<file path="src/rtl/pic_pkg.sv">
// Shared constants, FSM encodings and helpers for the 8259A
// priority resolver.
package pic_pkg;

    localparam int NUM_IR = 8;

    localparam logic [2:0] OCW2_NSEOI        = 3'b001;
    localparam logic [2:0] OCW2_SEOI         = 3'b011;
    localparam logic [2:0] OCW2_ROT_NSEOI    = 3'b101;
    localparam logic [2:0] OCW2_ROT_SEOI     = 3'b111;
    localparam logic [2:0] OCW2_SET_PRIO     = 3'b110;
    localparam logic [2:0] OCW2_ROT_AEOI_SET = 3'b100;
    localparam logic [2:0] OCW2_ROT_AEOI_CLR = 3'b000;

    typedef enum logic [1:0] {
        ST_IDLE = 2'd0,
        ST_ACK1 = 2'd1,
        ST_ACK2 = 2'd2
    } ack_state_t;

    // 0 is the highest priority; lp is the lowest-priority level
    function automatic logic [2:0] rank(
        input logic [2:0] i,
        input logic [2:0] lp
    );
        return i - lp - 3'd1;
    endfunction

    function automatic logic [7:0] onehot(input logic [2:0] i);
        return 8'd1 << i;
    endfunction

endpackage

</file>
<file path="src/rtl/pic_rot_prio_enc.sv">
// Rotating priority encoder: finds the set bit closest above
// the lowest-priority pointer, wrapping modulo 8.
module pic_rot_prio_enc
    import pic_pkg::*;
(
    input  logic [7:0] i_vec,
    input  logic [2:0] i_lp,
    output logic       o_found,
    output logic [2:0] o_idx
);

    always_comb begin
        logic [2:0] w_pos;
        w_pos   = 3'd0;
        o_found = 1'b0;
        o_idx   = 3'd0;
        for (int k = NUM_IR - 1; k >= 0; k--) begin
            w_pos = i_lp + 3'd1 + 3'(k);
            if (i_vec[w_pos]) begin
                o_found = 1'b1;
                o_idx   = w_pos;
            end
        end
    end

endmodule

</file>
<file path="src/rtl/pic_priority_resolver.sv">
// 8259A IRR/ISR holder, fully nested priority resolver and
// INTA acknowledge sequencer.
module pic_priority_resolver
    import pic_pkg::*;
(
    input  logic       clk,
    input  logic       rst_n,
    input  logic [7:0] ir,
    input  logic [7:0] imr,
    input  logic       ltim,
    input  logic       aeoi,
    input  logic       init,
    input  logic [7:0] ocw2,
    input  logic       ocw2_valid,
    input  logic       first_ack,
    input  logic       second_ack,
    output logic       int_out,
    output logic [2:0] int_vec,
    output logic       int_valid,
    output logic [7:0] irr,
    output logic [7:0] isr
);

    logic [7:0] r_irr, r_isr, r_ir_q;
    logic [2:0] r_lp, r_int_vec;
    logic       r_rot_aeoi, r_int_out, r_spur;
    logic       r_fa_q, r_sa_q;
    ack_state_t r_state, w_next;

    logic       w_req_found, w_isr_found, w_win;
    logic [2:0] w_req_idx, w_isr_idx;
    logic       w_fa_rise, w_sa_rise, w_sa_fall;
    logic       w_ack_take, w_aeoi_done;
    logic [7:0] w_ack_set, w_eoi_clr, w_aeoi_clr;
    logic [7:0] w_irr_n, w_isr_n;
    logic       w_lp_ld, w_rot_set, w_rot_clr;
    logic [2:0] w_lp_val, w_cmd, w_l;
    logic       w_unused_ocw2;

    assign w_cmd         = ocw2[7:5];
    assign w_l           = ocw2[2:0];
    assign w_unused_ocw2 = ^ocw2[4:3];

    pic_rot_prio_enc u_req_enc (
        .i_vec   (r_irr & ~imr),
        .i_lp    (r_lp),
        .o_found (w_req_found),
        .o_idx   (w_req_idx)
    );

    pic_rot_prio_enc u_isr_enc (
        .i_vec   (r_isr),
        .i_lp    (r_lp),
        .o_found (w_isr_found),
        .o_idx   (w_isr_idx)
    );

    // Fully nested: a request must strictly outrank any in-service level
    assign w_win = w_req_found &&
        (!w_isr_found ||
         rank(w_req_idx, r_lp) < rank(w_isr_idx, r_lp));

    assign w_fa_rise  = first_ack & ~r_fa_q;
    assign w_sa_rise  = second_ack & ~r_sa_q;
    assign w_sa_fall  = ~second_ack & r_sa_q;
    assign w_ack_take = (r_state == ST_IDLE) && w_fa_rise;
    assign w_ack_set  = (w_ack_take && w_win) ?
                        onehot(w_req_idx) : 8'd0;

    assign w_aeoi_done = (r_state == ST_ACK2) && w_sa_fall &&
                         aeoi && !r_spur;
    assign w_aeoi_clr  = w_aeoi_done ? onehot(r_int_vec) : 8'd0;

    always_comb begin
        w_eoi_clr = 8'd0;
        w_lp_ld   = 1'b0;
        w_lp_val  = r_lp;
        w_rot_set = 1'b0;
        w_rot_clr = 1'b0;
        if (ocw2_valid) begin
            unique case (w_cmd)
                OCW2_NSEOI: begin
                    if (w_isr_found) w_eoi_clr = onehot(w_isr_idx);
                end
                OCW2_SEOI: w_eoi_clr = onehot(w_l);
                OCW2_ROT_NSEOI: begin
                    if (w_isr_found) begin
                        w_eoi_clr = onehot(w_isr_idx);
                        w_lp_ld   = 1'b1;
                        w_lp_val  = w_isr_idx;
                    end
                end
                OCW2_ROT_SEOI: begin
                    w_eoi_clr = onehot(w_l);
                    w_lp_ld   = 1'b1;
                    w_lp_val  = w_l;
                end
                OCW2_SET_PRIO: begin
                    w_lp_ld  = 1'b1;
                    w_lp_val = w_l;
                end
                OCW2_ROT_AEOI_SET: w_rot_set = 1'b1;
                OCW2_ROT_AEOI_CLR: w_rot_clr = 1'b1;
                default: ;
            endcase
        end
    end

    assign w_irr_n = ltim ? (ir & ~w_ack_set) :
                     ((r_irr | (ir & ~r_ir_q)) & ir & ~w_ack_set);
    // Clears act on the old ISR; an ack set on the same bit wins
    assign w_isr_n = (r_isr & ~(w_eoi_clr | w_aeoi_clr)) | w_ack_set;

    always_ff @(posedge clk or negedge rst_n) begin
        if (!rst_n) begin
            r_state <= ST_IDLE;
        end else if (init) begin
            r_state <= ST_IDLE;
        end else begin
            r_state <= w_next;
        end
    end

    always_comb begin
        w_next = r_state;
        unique case (r_state)
            ST_IDLE: if (w_fa_rise) w_next = ST_ACK1;
            ST_ACK1: if (w_sa_rise) w_next = ST_ACK2;
            ST_ACK2: if (w_sa_fall) w_next = ST_IDLE;
            default: w_next = ST_IDLE;
        endcase
    end

    always_comb begin
        int_valid = (r_state == ST_ACK2);
    end

    always_ff @(posedge clk or negedge rst_n) begin
        if (!rst_n) begin
            r_irr      <= 8'd0;
            r_isr      <= 8'd0;
            r_ir_q     <= 8'd0;
            r_lp       <= 3'd7;
            r_rot_aeoi <= 1'b0;
            r_int_out  <= 1'b0;
            r_int_vec  <= 3'd0;
            r_spur     <= 1'b0;
            r_fa_q     <= 1'b0;
            r_sa_q     <= 1'b0;
        end else begin
            r_fa_q <= first_ack;
            r_sa_q <= second_ack;
            if (init) begin
                r_irr      <= 8'd0;
                r_isr      <= 8'd0;
                r_ir_q     <= 8'd0;
                r_lp       <= 3'd7;
                r_rot_aeoi <= 1'b0;
                r_int_out  <= 1'b0;
                r_int_vec  <= 3'd0;
                r_spur     <= 1'b0;
            end else begin
                r_ir_q    <= ir;
                r_irr     <= w_irr_n;
                r_isr     <= w_isr_n;
                r_int_out <= w_win && (r_state == ST_IDLE) &&
                             !w_fa_rise;
                if (w_ack_take) begin
                    r_int_vec <= w_win ? w_req_idx : 3'd7;
                    r_spur    <= !w_win;
                end
                if (w_lp_ld) begin
                    r_lp <= w_lp_val;
                end else if (w_aeoi_done && r_rot_aeoi) begin
                    r_lp <= r_int_vec;
                end
                if (w_rot_set) begin
                    r_rot_aeoi <= 1'b1;
                end else if (w_rot_clr) begin
                    r_rot_aeoi <= 1'b0;
                end
            end
        end
    end

    assign int_out = r_int_out;
    assign int_vec = r_int_vec;
    assign irr     = r_irr;
    assign isr     = r_isr;

endmodule

</file>
<file path="config.mk">
export PLATFORM = ihp-sg13g2
export DESIGN_NAME = pic_priority_resolver
export DESIGN_NICKNAME = d
export VERILOG_FILES = /design/src/rtl/pic_pkg.sv /design/src/rtl/pic_rot_prio_enc.sv /design/src/rtl/pic_priority_resolver.sv
export SDC_FILE = /design/constraint.sdc
export NUM_CORES = 1
export LEC_CHECK = 0
export BUFFER_PORTS_ARGS = -buffer_cell sg13g2_buf_1
export CAP_MARGIN = 20
export CORE_ASPECT_RATIO = 1.1
export CORE_UTILIZATION = 26
export CTS_BUF_LIST = sg13g2_buf_8
export DETAILED_ROUTE_END_ITERATION = 12
export PLACE_DENSITY = 0.47
export SYNTH_ARGS = -nofsm -noshare
export SYNTH_HDL_FRONTEND = slang
export SYNTH_SLANG_ARGS = --single-unit
</file>
<file path="constraint.sdc">
create_clock -name clk -period 2.9 [get_ports clk]
set_input_delay 0.145 -clock clk [delete_from_list [all_inputs] [get_ports clk]]
set_output_delay 0.145 -clock clk [all_outputs]
set_load 0.05 [all_outputs]
</file>
* Word level (Yosys, flattened, before mapping) *
Cells that the tools add are included.

cells by class
  bitwise operators = 19
  $mul = 0
  mux-type cells = 100
  add/sub/neg operators = 12
  reduce and logical (&&, ||, !) cells = 24
  shifts and indexed selects = 4
  div/mod/pow operators = 0
  magnitude comparators = 9
  equality and inequality tests = 14

operator list
  kind                                                 number
  2-to-1 mux 3 bit                                     24
  2-to-1 mux 8 bit                                     8
  AND 8 bit                                            6
  binary-select mux 1 bit (select 3 bit)               16
  2-to-1 mux 1 bit                                     44
  < comparator 3 x 4 -> 1 bit (second input constant)  8
  NOT 8 bit                                            4
  << shifter 1 x 3 -> 8 bit (first input constant)     4
  OR 8 bit                                             3
  case mux 8 bit (2 select lines)                      1
  adder 3 bit (second input constant)                  4
  equality test 3 bit (second input constant)          4
  logical AND 1 bit                                    9
  inequality test 3 bit (second input constant)        3
  2-to-1 mux 2 bit                                     4
  adder 3 x 1 -> 3 bit (second input constant)         2
  adder 3 x 2 -> 3 bit (second input constant)         2
  case mux 2 bit (3 select lines)                      1
  case mux 3 bit (2 select lines)                      1
  nonzero test 3 bit                                   2
  OR reduction 2 bit                                   3
  subtractor 3 x 1 -> 3 bit (second input constant)    2
  subtractor 3 bit                                     2
  zero test 1 bit                                      4
  other kinds (17)                                     21

storage, ports and cells
  bits in writable memories = 0
  output and inout bits = 21
  memories = 0
  bits in read-only memories = 0
  register bits after elaboration = 37
  latch bits = 0

* Longest topological paths before layout *
Gate-level depths: netlist of run 1.

  depth after elaboration = 23
  depth in mapped cells = 18
  mapped depth without buffers = 12

* Cells and area by module *
From an unflattened synthesis of run 1, not the netlist that was laid out.

second synthesis, totals
  cells, all modules = 544
  area total of the unflattened synthesis = 7,251.7 um2

modules (own cells, without submodules)
  module                 area an instance (um2)  cells each  times used
  pic_priority_resolver  3,946.2                 256         1
  pic_rot_prio_enc       1,652.8                 144         2

* Worst setup path after synthesis of run 1 *
OpenSTA, ideal clock, no wires.

  kind = reg-to-reg
  start point = register r_irr[0] (netlist: irr[0])
  end point = register r_irr[2] (netlist: irr[2])
  required time = 2,777 ps
  setup time = 123 ps
  period minus slack after synthesis = 2,231 ps
  path slack = 669 ps
  path buffers = 3
  data arrival time = 2,108 ps
  cell stages (with the launch flop) = 16
  cells stage by stage = dfrbpq_1 > nor2b_1 > mux4_1 > mux2_2 > a221oi_1 > o21ai_1 > and2_1 > buf_2 > nor2b_1 > a21oi_1 > a221oi_1 > nand2b_2 > nand4_1 > buf_4 > buf_16 > a21oi_2

between the ends
  longest elaborated chain between the ends = 22
  elaborated cells on any way between the ends = 46
  those cells by class = add/sub: 2; order compare: 1; shift: 1; mux: 35; bitwise: 4; reduce/logical: 3

RTL lines
  element                                 line                                                        text
  start: declaration                      pic_priority_resolver.sv:24                                 logic [7:0] r_irr, r_isr, r_ir_q;
  start signal: assignment                pic_priority_resolver.sv:164                                r_irr <= w_irr_n;
  AND 8 bit (*)                           pic_priority_resolver.sv:45                                 .i_vec (r_irr & ~imr),
  binary-select mux 1 bit (select 3 bit)  pic_rot_prio_enc.sv:19                                      if (i_vec[w_pos]) begin
  2-to-1 mux 1 bit (not written as such)  pic_rot_prio_enc.sv:19
  2-to-1 mux 3 bit (8 in a row)           pic_rot_prio_enc.sv:19
  subtractor 3 bit                        pic_pkg.sv:26                                               return i - lp - 3'd1;
  subtractor 3 x 1 -> 3 bit               pic_pkg.sv:26
  < comparator 3 bit                      pic_priority_resolver.sv:61                                 rank(w_req_idx, r_lp) < rank(w_isr_idx, r_lp));
  logical OR 1 bit                        pic_priority_resolver.sv:60                                 (!w_isr_found ||
  logical AND 1 bit                       pic_priority_resolver.sv:59                                 assign w_win = w_req_found &&
  logical AND 1 bit                       pic_priority_resolver.sv:67                                 assign w_ack_set = (w_ack_take && w_win) ?
  2-to-1 mux 8 bit (*)                    pic_priority_resolver.sv:67
  NOT 8 bit (*)                           pic_priority_resolver.sv:109, pic_priority_resolver.sv:110
  AND 8 bit (on tied branches)            pic_priority_resolver.sv:110, pic_priority_resolver.sv:109
  2-to-1 mux 8 bit (*)                    pic_priority_resolver.sv:109                                assign w_irr_n = ltim ? (ir & ~w_ack_set) :
  2-to-1 mux 8 bit (*)                    pic_priority_resolver.sv:153                                if (init) begin

Mark *: on every way between the ends. The rest lies on a longest branch, timed or not. The select of a mux whose other input is x is not followed.
A chain may end at the register's enable or synchronous reset.

* Worst setup path in the final report of run 1 *
  start point = register r_lp[1]
  end point = register r_irr[2] (netlist: irr[2])

between the ends
  longest elaborated chain between the ends = 23
  elaborated cells on any way between the ends = 88
  those cells by class = add/sub: 12; order compare: 1; shift: 1; mux: 67; bitwise: 3; reduce/logical: 4

RTL lines
  element                                 line                                                        text
  start: declaration                      pic_priority_resolver.sv:25                                 logic [2:0] r_lp, r_int_vec;
  start signal: assignment                pic_priority_resolver.sv:173                                r_lp <= w_lp_val;
  start signal: assignment                pic_priority_resolver.sv:175                                r_lp <= r_int_vec;
  adder 3 x 1 -> 3 bit                    pic_rot_prio_enc.sv:18                                      w_pos = i_lp + 3'd1 + 3'(k);
  adder 3 bit                             pic_rot_prio_enc.sv:18
  binary-select mux 1 bit (select 3 bit)  pic_rot_prio_enc.sv:19
  2-to-1 mux 1 bit (not written as such)  pic_rot_prio_enc.sv:19
  2-to-1 mux 3 bit (8 in a row)           pic_rot_prio_enc.sv:19
  subtractor 3 bit                        pic_pkg.sv:26
  subtractor 3 x 1 -> 3 bit               pic_pkg.sv:26
  < comparator 3 bit                      pic_priority_resolver.sv:61
  logical OR 1 bit                        pic_priority_resolver.sv:60
  logical AND 1 bit                       pic_priority_resolver.sv:59
  logical AND 1 bit                       pic_priority_resolver.sv:67
  2-to-1 mux 8 bit (*)                    pic_priority_resolver.sv:67
  NOT 8 bit (*)                           pic_priority_resolver.sv:109, pic_priority_resolver.sv:110
  AND 8 bit (on tied branches)            pic_priority_resolver.sv:110, pic_priority_resolver.sv:109
  2-to-1 mux 8 bit (*)                    pic_priority_resolver.sv:109
  2-to-1 mux 8 bit (*)                    pic_priority_resolver.sv:153

Marked as above.

==> results by group, run 1 <==
Setup path
  – Max stage delay on crit path: 0.27 ns
  – Worst R2R Path Depth: 15
  – CP Cell Sequence: buf_2, buf_4, mux4_1, mux2_1, o21ai_1, a21oi_1, a221oi_1, or3_1, o21ai_1, a221oi_1, nand2b_2, nand4_1, buf_8, buf_2, a21oi_2
  – Setup crit end kind: register
  – Internal reg-to-reg setup slack: 0.26 ns
  – Type of the worst setup path: register to register
  – CP required: 2.95 ns
  – CP startpoint kind: register
  – Reg-to-Reg Start: r_lp[1]$_DFFE_PN1P_
  – Arrival time at the worst endpoint: 2.68 ns
  – WP buf/inv: 4
  – CP max FO: 8
  – Cell family with most CP delay: compound AO/OA/AOI/OAI gates
  – Worst path slowest cell: mux4_1
  – Reg-to-Reg End: irr[2]$_DFF_PN0_

Min path
  – Hold Startpoint: first_ack
  – Hold Path Class: primary input to register
  – Hold Path Sink: r_fa_q$_DFF_PN0_
  – Hold Path Depth: 1

Drt
  – Via count: 4652
  – DR pass1 iterations: 4
  – Vias/cell: 7.05
  – Antenna viol nets, final: 0
  – Routed wl Metal4: 661 um
  – # DRC: 0
  – Routed Metal3 length: 8010 um
  – Initial DRC Count: 253
  – Drt wl/cell: 30.2 um
  – Final wirelength: 19900 um
  – DRT Metal2 WL: 11300 um

Floorplan
  – Row count: 48
  – # IOs: 53
  – Starting density of the core: 26.5%
  – Die Area: 0.0446 mm^2
  – Die Span X: 203 um
  – DIE HEIGHT: 220 um
  – Tap cell count: 0
  – Std-Cell Core Area: 0.0304 mm^2

Global routing
  – GRT Resource Usage Total: 5.98%
  – Total grt overflow: 0
  – Pin count of the biggest net entering global routing: 9
  – First-pass GRT wire length: 31200 um
  – Initial antenna violation count: 0
  – Vias in the first global route: 4637

Power and ir drop
  – Max VDD drop: 2.17 mV
  – Total leakage power: 1.38 uW
  – Sw frac: 27.8%
  – Clock group share of total power: 23.0%
  – Internal power: 1150 uW
  – PwrDens: 185 mW/mm^2
  – Gate power share: 30.6%
  – Seq pwr share: 46.4%
  – Tot Pwr: 1600 uW
  – Switching Power: 446 uW

CTS
  – Root Driver: buf_8
  – CTS tree: built
  – H-Tree Depth: 3
  – Total CTS buffers: 9
  – Worst-Skew Late Latency: 0.17 ns
  – Max clock buf depth: 2
  – Clk slew on worst S/H paths: 0.03 ns
  – TritonCTS Sinks: 37

Synth
  – Register area share after synthesis: 22.5%
  – Largest area contributor in the netlist: dfrbpq_1
  – Mean Syn Cell Area: 13.9 um^2
  – List of most frequent post-synthesis cells: o21ai_1 (69), nand2_1 (56), nor2_1 (45), dfrbpq_1 (37), nor2b_1 (36)
  – Cell Area, Synth: 0.00806 mm^2
  – Main area contributors after synthesis: dfrbpq_1 (22%), mux4_1 (13%), o21ai_1 (7.8%)
  – Top cell type's share of synthesized area: 22.5%
  – Synth unique cells: 39
  – Yosys reg bits: 37
  – Synth Instances: 580
  – Syn nets: 612
  – Top_reg_cell synth: dfrbpq_1
  – Most instantiated library cell after synthesis: o21ai_1
  – Synth warnings: 1

STA
  – Final period utilization: 90.9%
  – Pins over their fanout limit: 0
  – # setup viols final: 0
  – Max-slew violations: 0
  – Max Clk Rate: 0.379 GHz
  – Setup Total Neg Slack: 0 ns
  – Unrepaired setup endpoints after global routing: no
  – Clock Skews: 0.00276 ns
  – Worst slew pin tran: 0.392 ns
  – Slew Limit Headroom: 84.4%
  – Count of final hold-check violations: 0
  – Final Critical Period: 2.64 ns

Place
  – Dpl hpwl: 16500 um
  – GPL Wtd Cong: 0.500
  – IO buf count: 50

Final layout
  – Number of nets in the layout: 691
  – Area Growth Syn to Fin: 7.68%
  – Share of cells above drive strength 1: 7.12%
  – ANT cells: 0

Flow run
  – Max-cap violations: 0

Outcome
  – Status: finished clean
[cell families (layout without fill, tap and decap cells)]
kind of cell,Yosys count,in the layout,share of synthesized area (%)
muxes,53,53,18.7
buffers and inverters,62,142,7.92
AOI/OAI and AO/OA,161,161,21.0
xor gates and xnor gates,7,7,1.26
and+or+nand+nor,260,260,28.7
DFF,37,37,22.5
[layer usage]
layer,vias up,GRT usage [%],share of wire (%)
Metal1,2311,-,-
Metal2,2226,16.6,57
Metal3,115,8.26,40
Metal4,0,0.0303,3.3
Metal5,-,0,0
[placed cells by master (no fill, tap or decap), types with 5 or more instances in the layout]
cell	count
nand2b_1	29
mux2_1	24
nand3b_1	7
a21oi_2	10
a21oi_1	35
dfrbpq_1	35
buf_4	5
xnor2_1	6
or2_1	9
a221oi_1	17
inv_1	12
a22oi_1	14
nand4_1	7
and2_1	22
nand2_1	56
and4_1	6
nor3_1	16
buf_1	103
nor2_1	45
mux4_1	27
a21o_1	16
nand3_1	9
o21ai_1	69
buf_2	8
nor2b_1	36
buf_8	11
[state kept, by name, indices dropped and copies added (netlist names)]
signal,cells
r_ir_q,8
int_vec,3
r_lp,3
irr,8
r_spur,1
isr,8
r_sa_q,1
int_out,1
r_fa_q,1
r_state,2
r_rot_aeoi,1
[worst max-delay path by stage]
stage	from	endpoint	slack (ns)	cells after the start
finish	r_lp[1]$_DFFE_PN1P_	irr[2]$_DFF_PN0_	0.26	15
global route	r_lp[0]$_DFFE_PN1P_	irr[2]$_DFF_PN0_	0.02	16
detailed placement	r_lp[0]$_DFFE_PN1P_	irr[2]$_DFF_PN0_	0.1	15
global placement	r_lp[0]$_DFFE_PN1P_	irr[1]$_DFF_PN0_	0.09	15
floorplan	irr[0]$_DFF_PN0_	irr[2]$_DFF_PN0_	0.67	15
CTS	r_lp[0]$_DFFE_PN1P_	irr[2]$_DFF_PN0_	0.08	15
[area by class of cell]
class                      count  area [um^2]
inverter                      12         74.4
fill                        2126        21700
multi-input combinational    481         5620
sequential                    37         1820
clock buffer                   9          212
clock inverter                 3         16.3
timing repair buffer         118          940
[power by group through the flow]
stage               Clock, uW  Sequential [uW]  Combinational (uW)
CTS                       374              743                 485
finish                    368              743                 490
detailed placement          0              749                 482
global placement            0              748                 480
floorplan                   0              764                 354
global route              398              747                 537
[repair_timing]
item                       CTS  global route
setup endpoints to repair    0            13
gates resized for setup      0            12
hold buffers                 0             0
setup buffers                0             7
[through the flow]
| step | area (um^2) | setup WS (ns) | hold slack, ns | utilization [%] | instances |
|---|---|---|---|---|---|
| floorplan | 8060 | 0.669 | 0.177 | - | 580 |
| global placement | 8350 | 0.0920 | 0.248 | 27.5 | 641 |
| detailed placement | 8350 | 0.0962 | 0.254 | 27.5 | 641 |
| CTS | 8580 | 0.0756 | 0.0647 | 28.2 | 653 |
| global route | 8680 | 0.0239 | 0.0605 | 28.6 | 660 |
| finish | 8680 | 0.264 | 0.0766 | 28.6 | 660 |
(Power assumes the default switching activity.)
==> run 2, diff against run 1 <==
--- a/config.mk
+++ b/config.mk
@@ -5,13 +5,14 @@
 export SDC_FILE = /design/constraint.sdc
 export NUM_CORES = 1
 export LEC_CHECK = 0
+export ABC_AREA = 1
 export BUFFER_PORTS_ARGS = -buffer_cell sg13g2_buf_1
 export CAP_MARGIN = 20
 export CORE_ASPECT_RATIO = 1.1
 export CORE_UTILIZATION = 26
 export CTS_BUF_LIST = sg13g2_buf_8
 export DETAILED_ROUTE_END_ITERATION = 12
-export PLACE_DENSITY = 0.47
+export PLACE_DENSITY = 0.48
 export SYNTH_ARGS = -nofsm -noshare
 export SYNTH_HDL_FRONTEND = slang
 export SYNTH_SLANG_ARGS = --single-unit
==> run 2 against run 1 <==
Compared with the run above: total power is 91% higher; critical path depth rose by 13; wire length shrank 26%; synthesized area fell by 23%; non-clock buffer count fell by 37; largest cell class unchanged; largest power group is now combinational logic.
==> results by group, run 2 <==
Power and ir drop
  – Seq pwr share: 27.6%
  – Gate power share: 60.2%
  – Total leakage power: 1.04 uW
  – Tot Pwr: 3050 uW
  – Sw frac: 46.7%
  – PwrDens: 455 mW/mm^2
  – Clock group share of total power: 12.2%
  – Switching Power: 1420 uW
  – Internal power: 1630 uW
  – Max VDD drop: 5.75 mV

Global routing
  – Total grt overflow: 0
  – Initial antenna violation count: 0
  – First-pass GRT wire length: 23300 um
  – Vias in the first global route: 3686
  – GRT Resource Usage Total: 5.64%
  – Pin count of the biggest net entering global routing: 9

Setup path
  – Worst path slowest cell: dfrbpq_1
  – CP startpoint kind: register
  – Max stage delay on crit path: 0.27 ns
  – CP max FO: 8
  – Cell mode on critical path: nand2_1
  – Cell family with most CP delay: simple AND/OR/NAND/NOR gates
  – Type of the worst setup path: register to register
  – Internal reg-to-reg setup slack: 0.31 ns
  – Setup crit end kind: register
  – CP required: 2.95 ns
  – WP buf/inv: 3
  – Arrival time at the worst endpoint: 2.64 ns

Synth
  – Register area share after synthesis: 29.4%
  – Synth unique cells: 32
  – Yosys reg bits: 37
  – Most instantiated library cell after synthesis: nand2_1
  – Synth warnings: 1
  – Synth Instances: 531
  – Top cell type's share of synthesized area: 29.4%
  – Main area contributors after synthesis: dfrbpq_1 (29%), nand2_1 (9.3%), nand3_1 (9.1%)
  – Cell Area, Synth: 0.00617 mm^2
  – Largest area contributor in the netlist: dfrbpq_1
  – Top_reg_cell synth: dfrbpq_1
  – Syn nets: 563
  – Mean Syn Cell Area: 11.6 um^2
  – List of most frequent post-synthesis cells: nand2_1 (79), nand3_1 (62), nor2_1 (60), inv_1 (59), o21ai_1 (44)

CTS
  – Max clock buf depth: 2
  – Root Driver: buf_8
  – CTS tree: built
  – # hold bufs at CTS: 0
  – Clk slew on worst S/H paths: 0.03 ns
  – Total CTS buffers: 9
  – H-Tree Depth: 3
  – Worst-Skew Late Latency: 0.17 ns
  – TritonCTS Sinks: 37

Outcome
  – Status: finished clean

Drt
  – Drt wl/cell: 24.4 um
  – DR pass1 iterations: 4
  – Initial DRC Count: 167
  – Vias/cell: 5.99
  – Final wirelength: 14700 um
  – Via count: 3603
  – Antenna viol nets, final: 0
  – # DRC: 0

STA
  – Hold Slack: 0.0668 ns
  – Setup Total Neg Slack: 0 ns
  – Slew Limit Headroom: 84.6%
  – Worst slew pin tran: 0.387 ns
  – Max Clk Rate: 0.387 GHz
  – Unrepaired setup endpoints after global routing: no
  – Count of final hold-check violations: 0
  – Max-slew violations: 0
  – Clock Skews: 0.00407 ns
  – Pins over their fanout limit: 0
  – Final period utilization: 89.2%
  – # setup viols final: 0
  – Final Critical Period: 2.59 ns

Floorplan
  – Std-Cell Core Area: 0.0232 mm^2
  – Row count: 42
  – DIE HEIGHT: 197 um
  – Starting density of the core: 26.6%
  – # IOs: 53
  – Die Span X: 182 um
  – Tap cell count: 0
  – Die Area: 0.0358 mm^2

Final layout
  – Number of nets in the layout: 633
  – ANT cells: 0
  – Fillers: 1687
  – Leading cell type in the layout, fill and taps excluded: nand2_1
  – Most frequent cells in the layout: nand2_1 (78), buf_1 (77), inv_1 (62), nand3_1 (62), nor2_1 (60)
  – Area Growth Syn to Fin: 8.70%
  – Share of cells above drive strength 1: 12.8%

Flow run
  – Max-cap violations: 0

Place
  – Dpl hpwl: 12500 um
  – IO buf count: 50
  – GPL Wtd Cong: 0.493

Min path
  – Hold Path Class: primary input to register
run 2: cell families after synthesis:
| logic type | after synthesis | synth area share (%) |
|---|---|---|
| simple gates | 313 | 44.4 |
| buf+inv | 86 | 10.7 |
| compound gates | 83 | 12.8 |
| flops | 37 | 29.4 |
| xor+xnor | 12 | 2.82 |
run 2: timing repair:
action	4_1_cts	5_1_grt
setup buffers	0	0
gates resized for setup	0	3
endpoints found under the setup margin	0	2
run 2: per-stage QoR:
step | instance area, um^2 | util [%] | instances | setup slack, ns
after CTS | 6700 | 28.8 | 602 | 0.231
after global routing | 6710 | 28.9 | 602 | 0.00864
after detailed placement | 6470 | 27.9 | 590 | 0.258
final | 6710 | 28.9 | 602 | 0.314
after floorplan | 6170 | - | 531 | 0.918
after global placement | 6470 | 27.9 | 590 | 0.302
run 2: cell type report:
| class | instances | area (um^2) | area share [%] |
|---|---|---|---|
| Multi-Input combinational cell | 408 | 3700 | 55.2 |
| Sequential cell | 37 | 1810 | 27.0 |
| Timing Repair Buffer | 81 | 601 | 8.95 |
| Inverter | 64 | 365 | 5.44 |
| Clock buffer | 9 | 212 | 3.16 |
| Clock inverter | 3 | 16.3 | 0.243 |
run 2: power groups by stage:
stage                     Sequential (uW)  Clock (uW)  Combinational, uW
after floorplan                       891           0               1370
after global placement                848           0               1790
after detailed placement              850           0               1820
after CTS                             844         381               1830
after global routing                  851         403               2040
final                                 843         373               1840
run 2: worst paths after layout:
kind	startpoint	cells after the start	end
setup reg to reg	r_lp[0]$_DFFE_PN1P_	28	irr[5]$_DFF_PN0_
min in group asynchronous	rst_n	1	irr[1]$_DFF_PN0_
hold / removal	first_ack	1	r_fa_q$_DFF_PN0_
hold reg to reg	r_rot_aeoi$_DFFE_PN0P_	2	r_rot_aeoi$_DFFE_PN0P_
setup / recovery	r_lp[0]$_DFFE_PN1P_	28	irr[5]$_DFF_PN0_
max in group asynchronous	rst_n	3	r_sa_q$_DFF_PN0_
run 2: metal layers:
metal	track usage (%)	part of all wire, %	routed length (um)
Metal3	7.90	39	5710
Metal2	15.6	59	8730
Metal5	0	0	0
Metal4	0	1.9	277
run 2: worst reg2reg max path, delay by kind of cell (launching register included):
kind                   cells  stage delay (ns)
buffers and inverters      3             0.43
AND/OR/NAND/NOR           23             1.55
flip-flops                 1             0.27
AO/OA/AOI/OAI              1             0.08
XOR/XNOR                   1             0.13
==> run 3, diff against run 2 <==
--- a/config.mk
+++ b/config.mk
@@ -5,14 +5,14 @@
 export SDC_FILE = /design/constraint.sdc
 export NUM_CORES = 1
 export LEC_CHECK = 0
-export ABC_AREA = 1
 export BUFFER_PORTS_ARGS = -buffer_cell sg13g2_buf_1
 export CAP_MARGIN = 20
 export CORE_ASPECT_RATIO = 1.1
-export CORE_UTILIZATION = 26
+export CORE_UTILIZATION = 60
 export CTS_BUF_LIST = sg13g2_buf_8
 export DETAILED_ROUTE_END_ITERATION = 12
-export PLACE_DENSITY = 0.48
+export PLACE_DENSITY = 0.87
+export RECOVER_POWER = 25
 export SYNTH_ARGS = -nofsm -noshare
 export SYNTH_HDL_FRONTEND = slang
 export SYNTH_SLANG_ARGS = --single-unit
==> run 3 against run 2 <==
Compared with the run above: via count is 35% higher; sequential power fell by 12%; register-to-register slack got worse by 0.16 ns; combinational power shrank 74%; first-iteration DRC count rose to 3.2 times the previous value; flip-flop and latch count unchanged; worst setup slack worse by 0.16 ns; non-clock buffer count grew 31.
==> results by group, run 3 (same netlist as run 1, synthesis figures left out) <==
Drt
  – Initial DRC Count: 536
  – Routed Metal3 length: 7110 um
  – # DRC: 0
  – Final wirelength: 18300 um
  – Antenna viol nets, final: 0
  – Drt wl/cell: 28.0 um
  – Routed wl Metal4: 1700 um
  – Via count: 4881
  – DRT Metal2 WL: 9490 um
  – Vias/cell: 7.46
  – DR pass1 iterations: 5

Floorplan
  – DIE HEIGHT: 157 um
  – Die Span X: 146 um
  – Std-Cell Core Area: 0.0129 mm^2
  – Row count: 31
  – Tap cell count: 0
  – Starting density of the core: 62.6%
  – # IOs: 53
  – Die Area: 0.0228 mm^2

Min path
  – Hold Path Class: primary input to register

STA
  – Max-slew violations: 0
  – Final period utilization: 94.8%
  – Clock Skews: 0.00354 ns
  – Pins over their fanout limit: 0
  – Setup Total Neg Slack: 0 ns
  – Count of final hold-check violations: 0
  – Slew Limit Headroom: 85.7%
  – Max Clk Rate: 0.364 GHz
  – # setup viols final: 0
  – Final Critical Period: 2.75 ns
  – Worst slew pin tran: 0.359 ns

CTS
  – CTS tree: built
  – Root Driver: buf_8
  – Max clock buf depth: 2
  – Total CTS buffers: 9
  – Clk slew on worst S/H paths: 0.03 ns
  – Worst-Skew Late Latency: 0.17 ns
  – H-Tree Depth: 3
  – TritonCTS Sinks: 37

Final layout
  – Leading cell type in the layout, fill and taps excluded: buf_1
  – Share of cells above drive strength 1: 6.42%
  – Fin area: 0.00863 mm^2
  – Area Growth Syn to Fin: 7.00%
  – Number of nets in the layout: 685
  – Final core occ: 67.0%
  – ANT cells: 0
  – Most frequent cells in the layout: buf_1 (99), o21ai_1 (69), nand2_1 (56)

Setup path
  – CP max FO: 7
  – Arrival time at the worst endpoint: 2.79 ns
  – Type of the worst setup path: register to register
  – CP startpoint kind: register
  – Max stage delay on crit path: 0.25 ns
  – CP required: 2.94 ns
  – Setup crit end kind: register
  – Worst path slowest cell: a221oi_1
  – CP Cell Sequence: buf_2, buf_4, mux2_1, mux4_1, nor4_1, o21ai_1, a221oi_1, nand2b_1, a21oi_1, a221oi_1, nand2b_2, nand4_1, buf_1, buf_1, a21oi_1

Outcome
  – Status: finished clean

Global routing
  – Pin count of the biggest net entering global routing: 9
  – First-pass GRT wire length: 29000 um
  – Initial antenna violation count: 0
  – Vias in the first global route: 4573
  – Total grt overflow: 0
  – GRT Resource Usage Total: 10.9%

Place
  – IO buf count: 50
  – GPL Wtd Cong: 0.502
  – DP Area: 0.00835 mm^2
  – Dpl hpwl: 14600 um

Flow run
  – Max-cap violations: 0

Power and ir drop
  – Max VDD drop: 2.42 mV
  – PwrDens: 185 mW/mm^2
  – Total leakage power: 0.312 uW
  – Tot Pwr: 1590 uW
==> run 3: changes by cell type in the layout (fill, tap and decap cells not counted), moves of 23 or more <==
cell / previous run / this run
o21ai_1: 44 / 69
nor2_2: 23 / 0
nand3_1: 62 / 9
mux4_1: 0 / 27
nor2b_1: 12 / 36
inv_1: 62 / 13
nand2_2: 27 / 1
mux2_1: 0 / 24
==> run 3: cell type report <==
| cell class | count | area [um^2] |
|---|---|---|
| multi-input cells | 481 | 5610 |
| fillers | 654 | 4250 |
| flip-flops and latches | 37 | 1810 |
| repair buffers | 112 | 900 |
| clock buffers | 9 | 212 |
| inverters | 12 | 72.6 |
| clock inverters | 3 | 16.3 |
==> run 3: critical path: cells and delay by family, from the launching register on <==
| family | cells | cell delay, ns |
|---|---|---|
| compound gates | 5 | 0.77 |
| simple gates | 4 | 0.65 |
| flops | 1 | 0.19 |
| mux | 2 | 0.44 |
| buf+inv | 4 | 0.54 |
==> run 3: path summary, 6_finish.rpt <==
path                                              from                     end  slack, ns  depth (start not counted)
worst max-delay path               r_lp[1]$_DFFE_PN1P_      r_spur$_DFFE_PN0P_       0.15                         15
worst min-delay path                         first_ack        r_fa_q$_DFF_PN0_       0.07                          1
worst max register to register     r_lp[1]$_DFFE_PN1P_      r_spur$_DFFE_PN0P_       0.15                         15
worst min register to register  r_state[1]$_DFFE_PN0P_  r_state[0]$_DFFE_PN0P_       0.32                          1
max in group asynchronous                        rst_n     r_ir_q[6]$_DFF_PN0_       1.93                          4
min in group asynchronous                        rst_n        r_sa_q$_DFF_PN0_       0.21                          1
==> run 3: report_power, final <==
| part | internal (uW) | switching (uW) |
|---|---|---|
| Sequential | 723 | 18.7 |
| Combinational | 198 | 286 |
| Clock | 230 | 136 |
| Total | 1150 | 441 |
==> run 3: what timing repair did <==
action | CTS | global route
setup buffers | 0 | 6
resized for setup | 0 | 4
hold endpoints to repair | 0 | 0
hold buffers | 0 | 0
setup endpoints to repair | 0 | 17
==> run 3: metrics by stage <==
step | cells | worst slack [ns] | hold slack, ns
global route | 654 | -0.0189 | 0.0620
finish | 654 | 0.151 | 0.0733
CTS | 648 | 0.0127 | 0.0665
global placement | 636 | 0.202 | 0.246
floorplan | 580 | 0.669 | 0.177
detailed placement | 636 | 0.0687 | 0.248
==> run 3: routing by layer <==
metal   global-route usage, %  part of all wire (%)
Metal2                   31.1                    52
Metal3                   14.2                    39
Metal4                   1.04                   9.3
Metal5                      0                 0.071
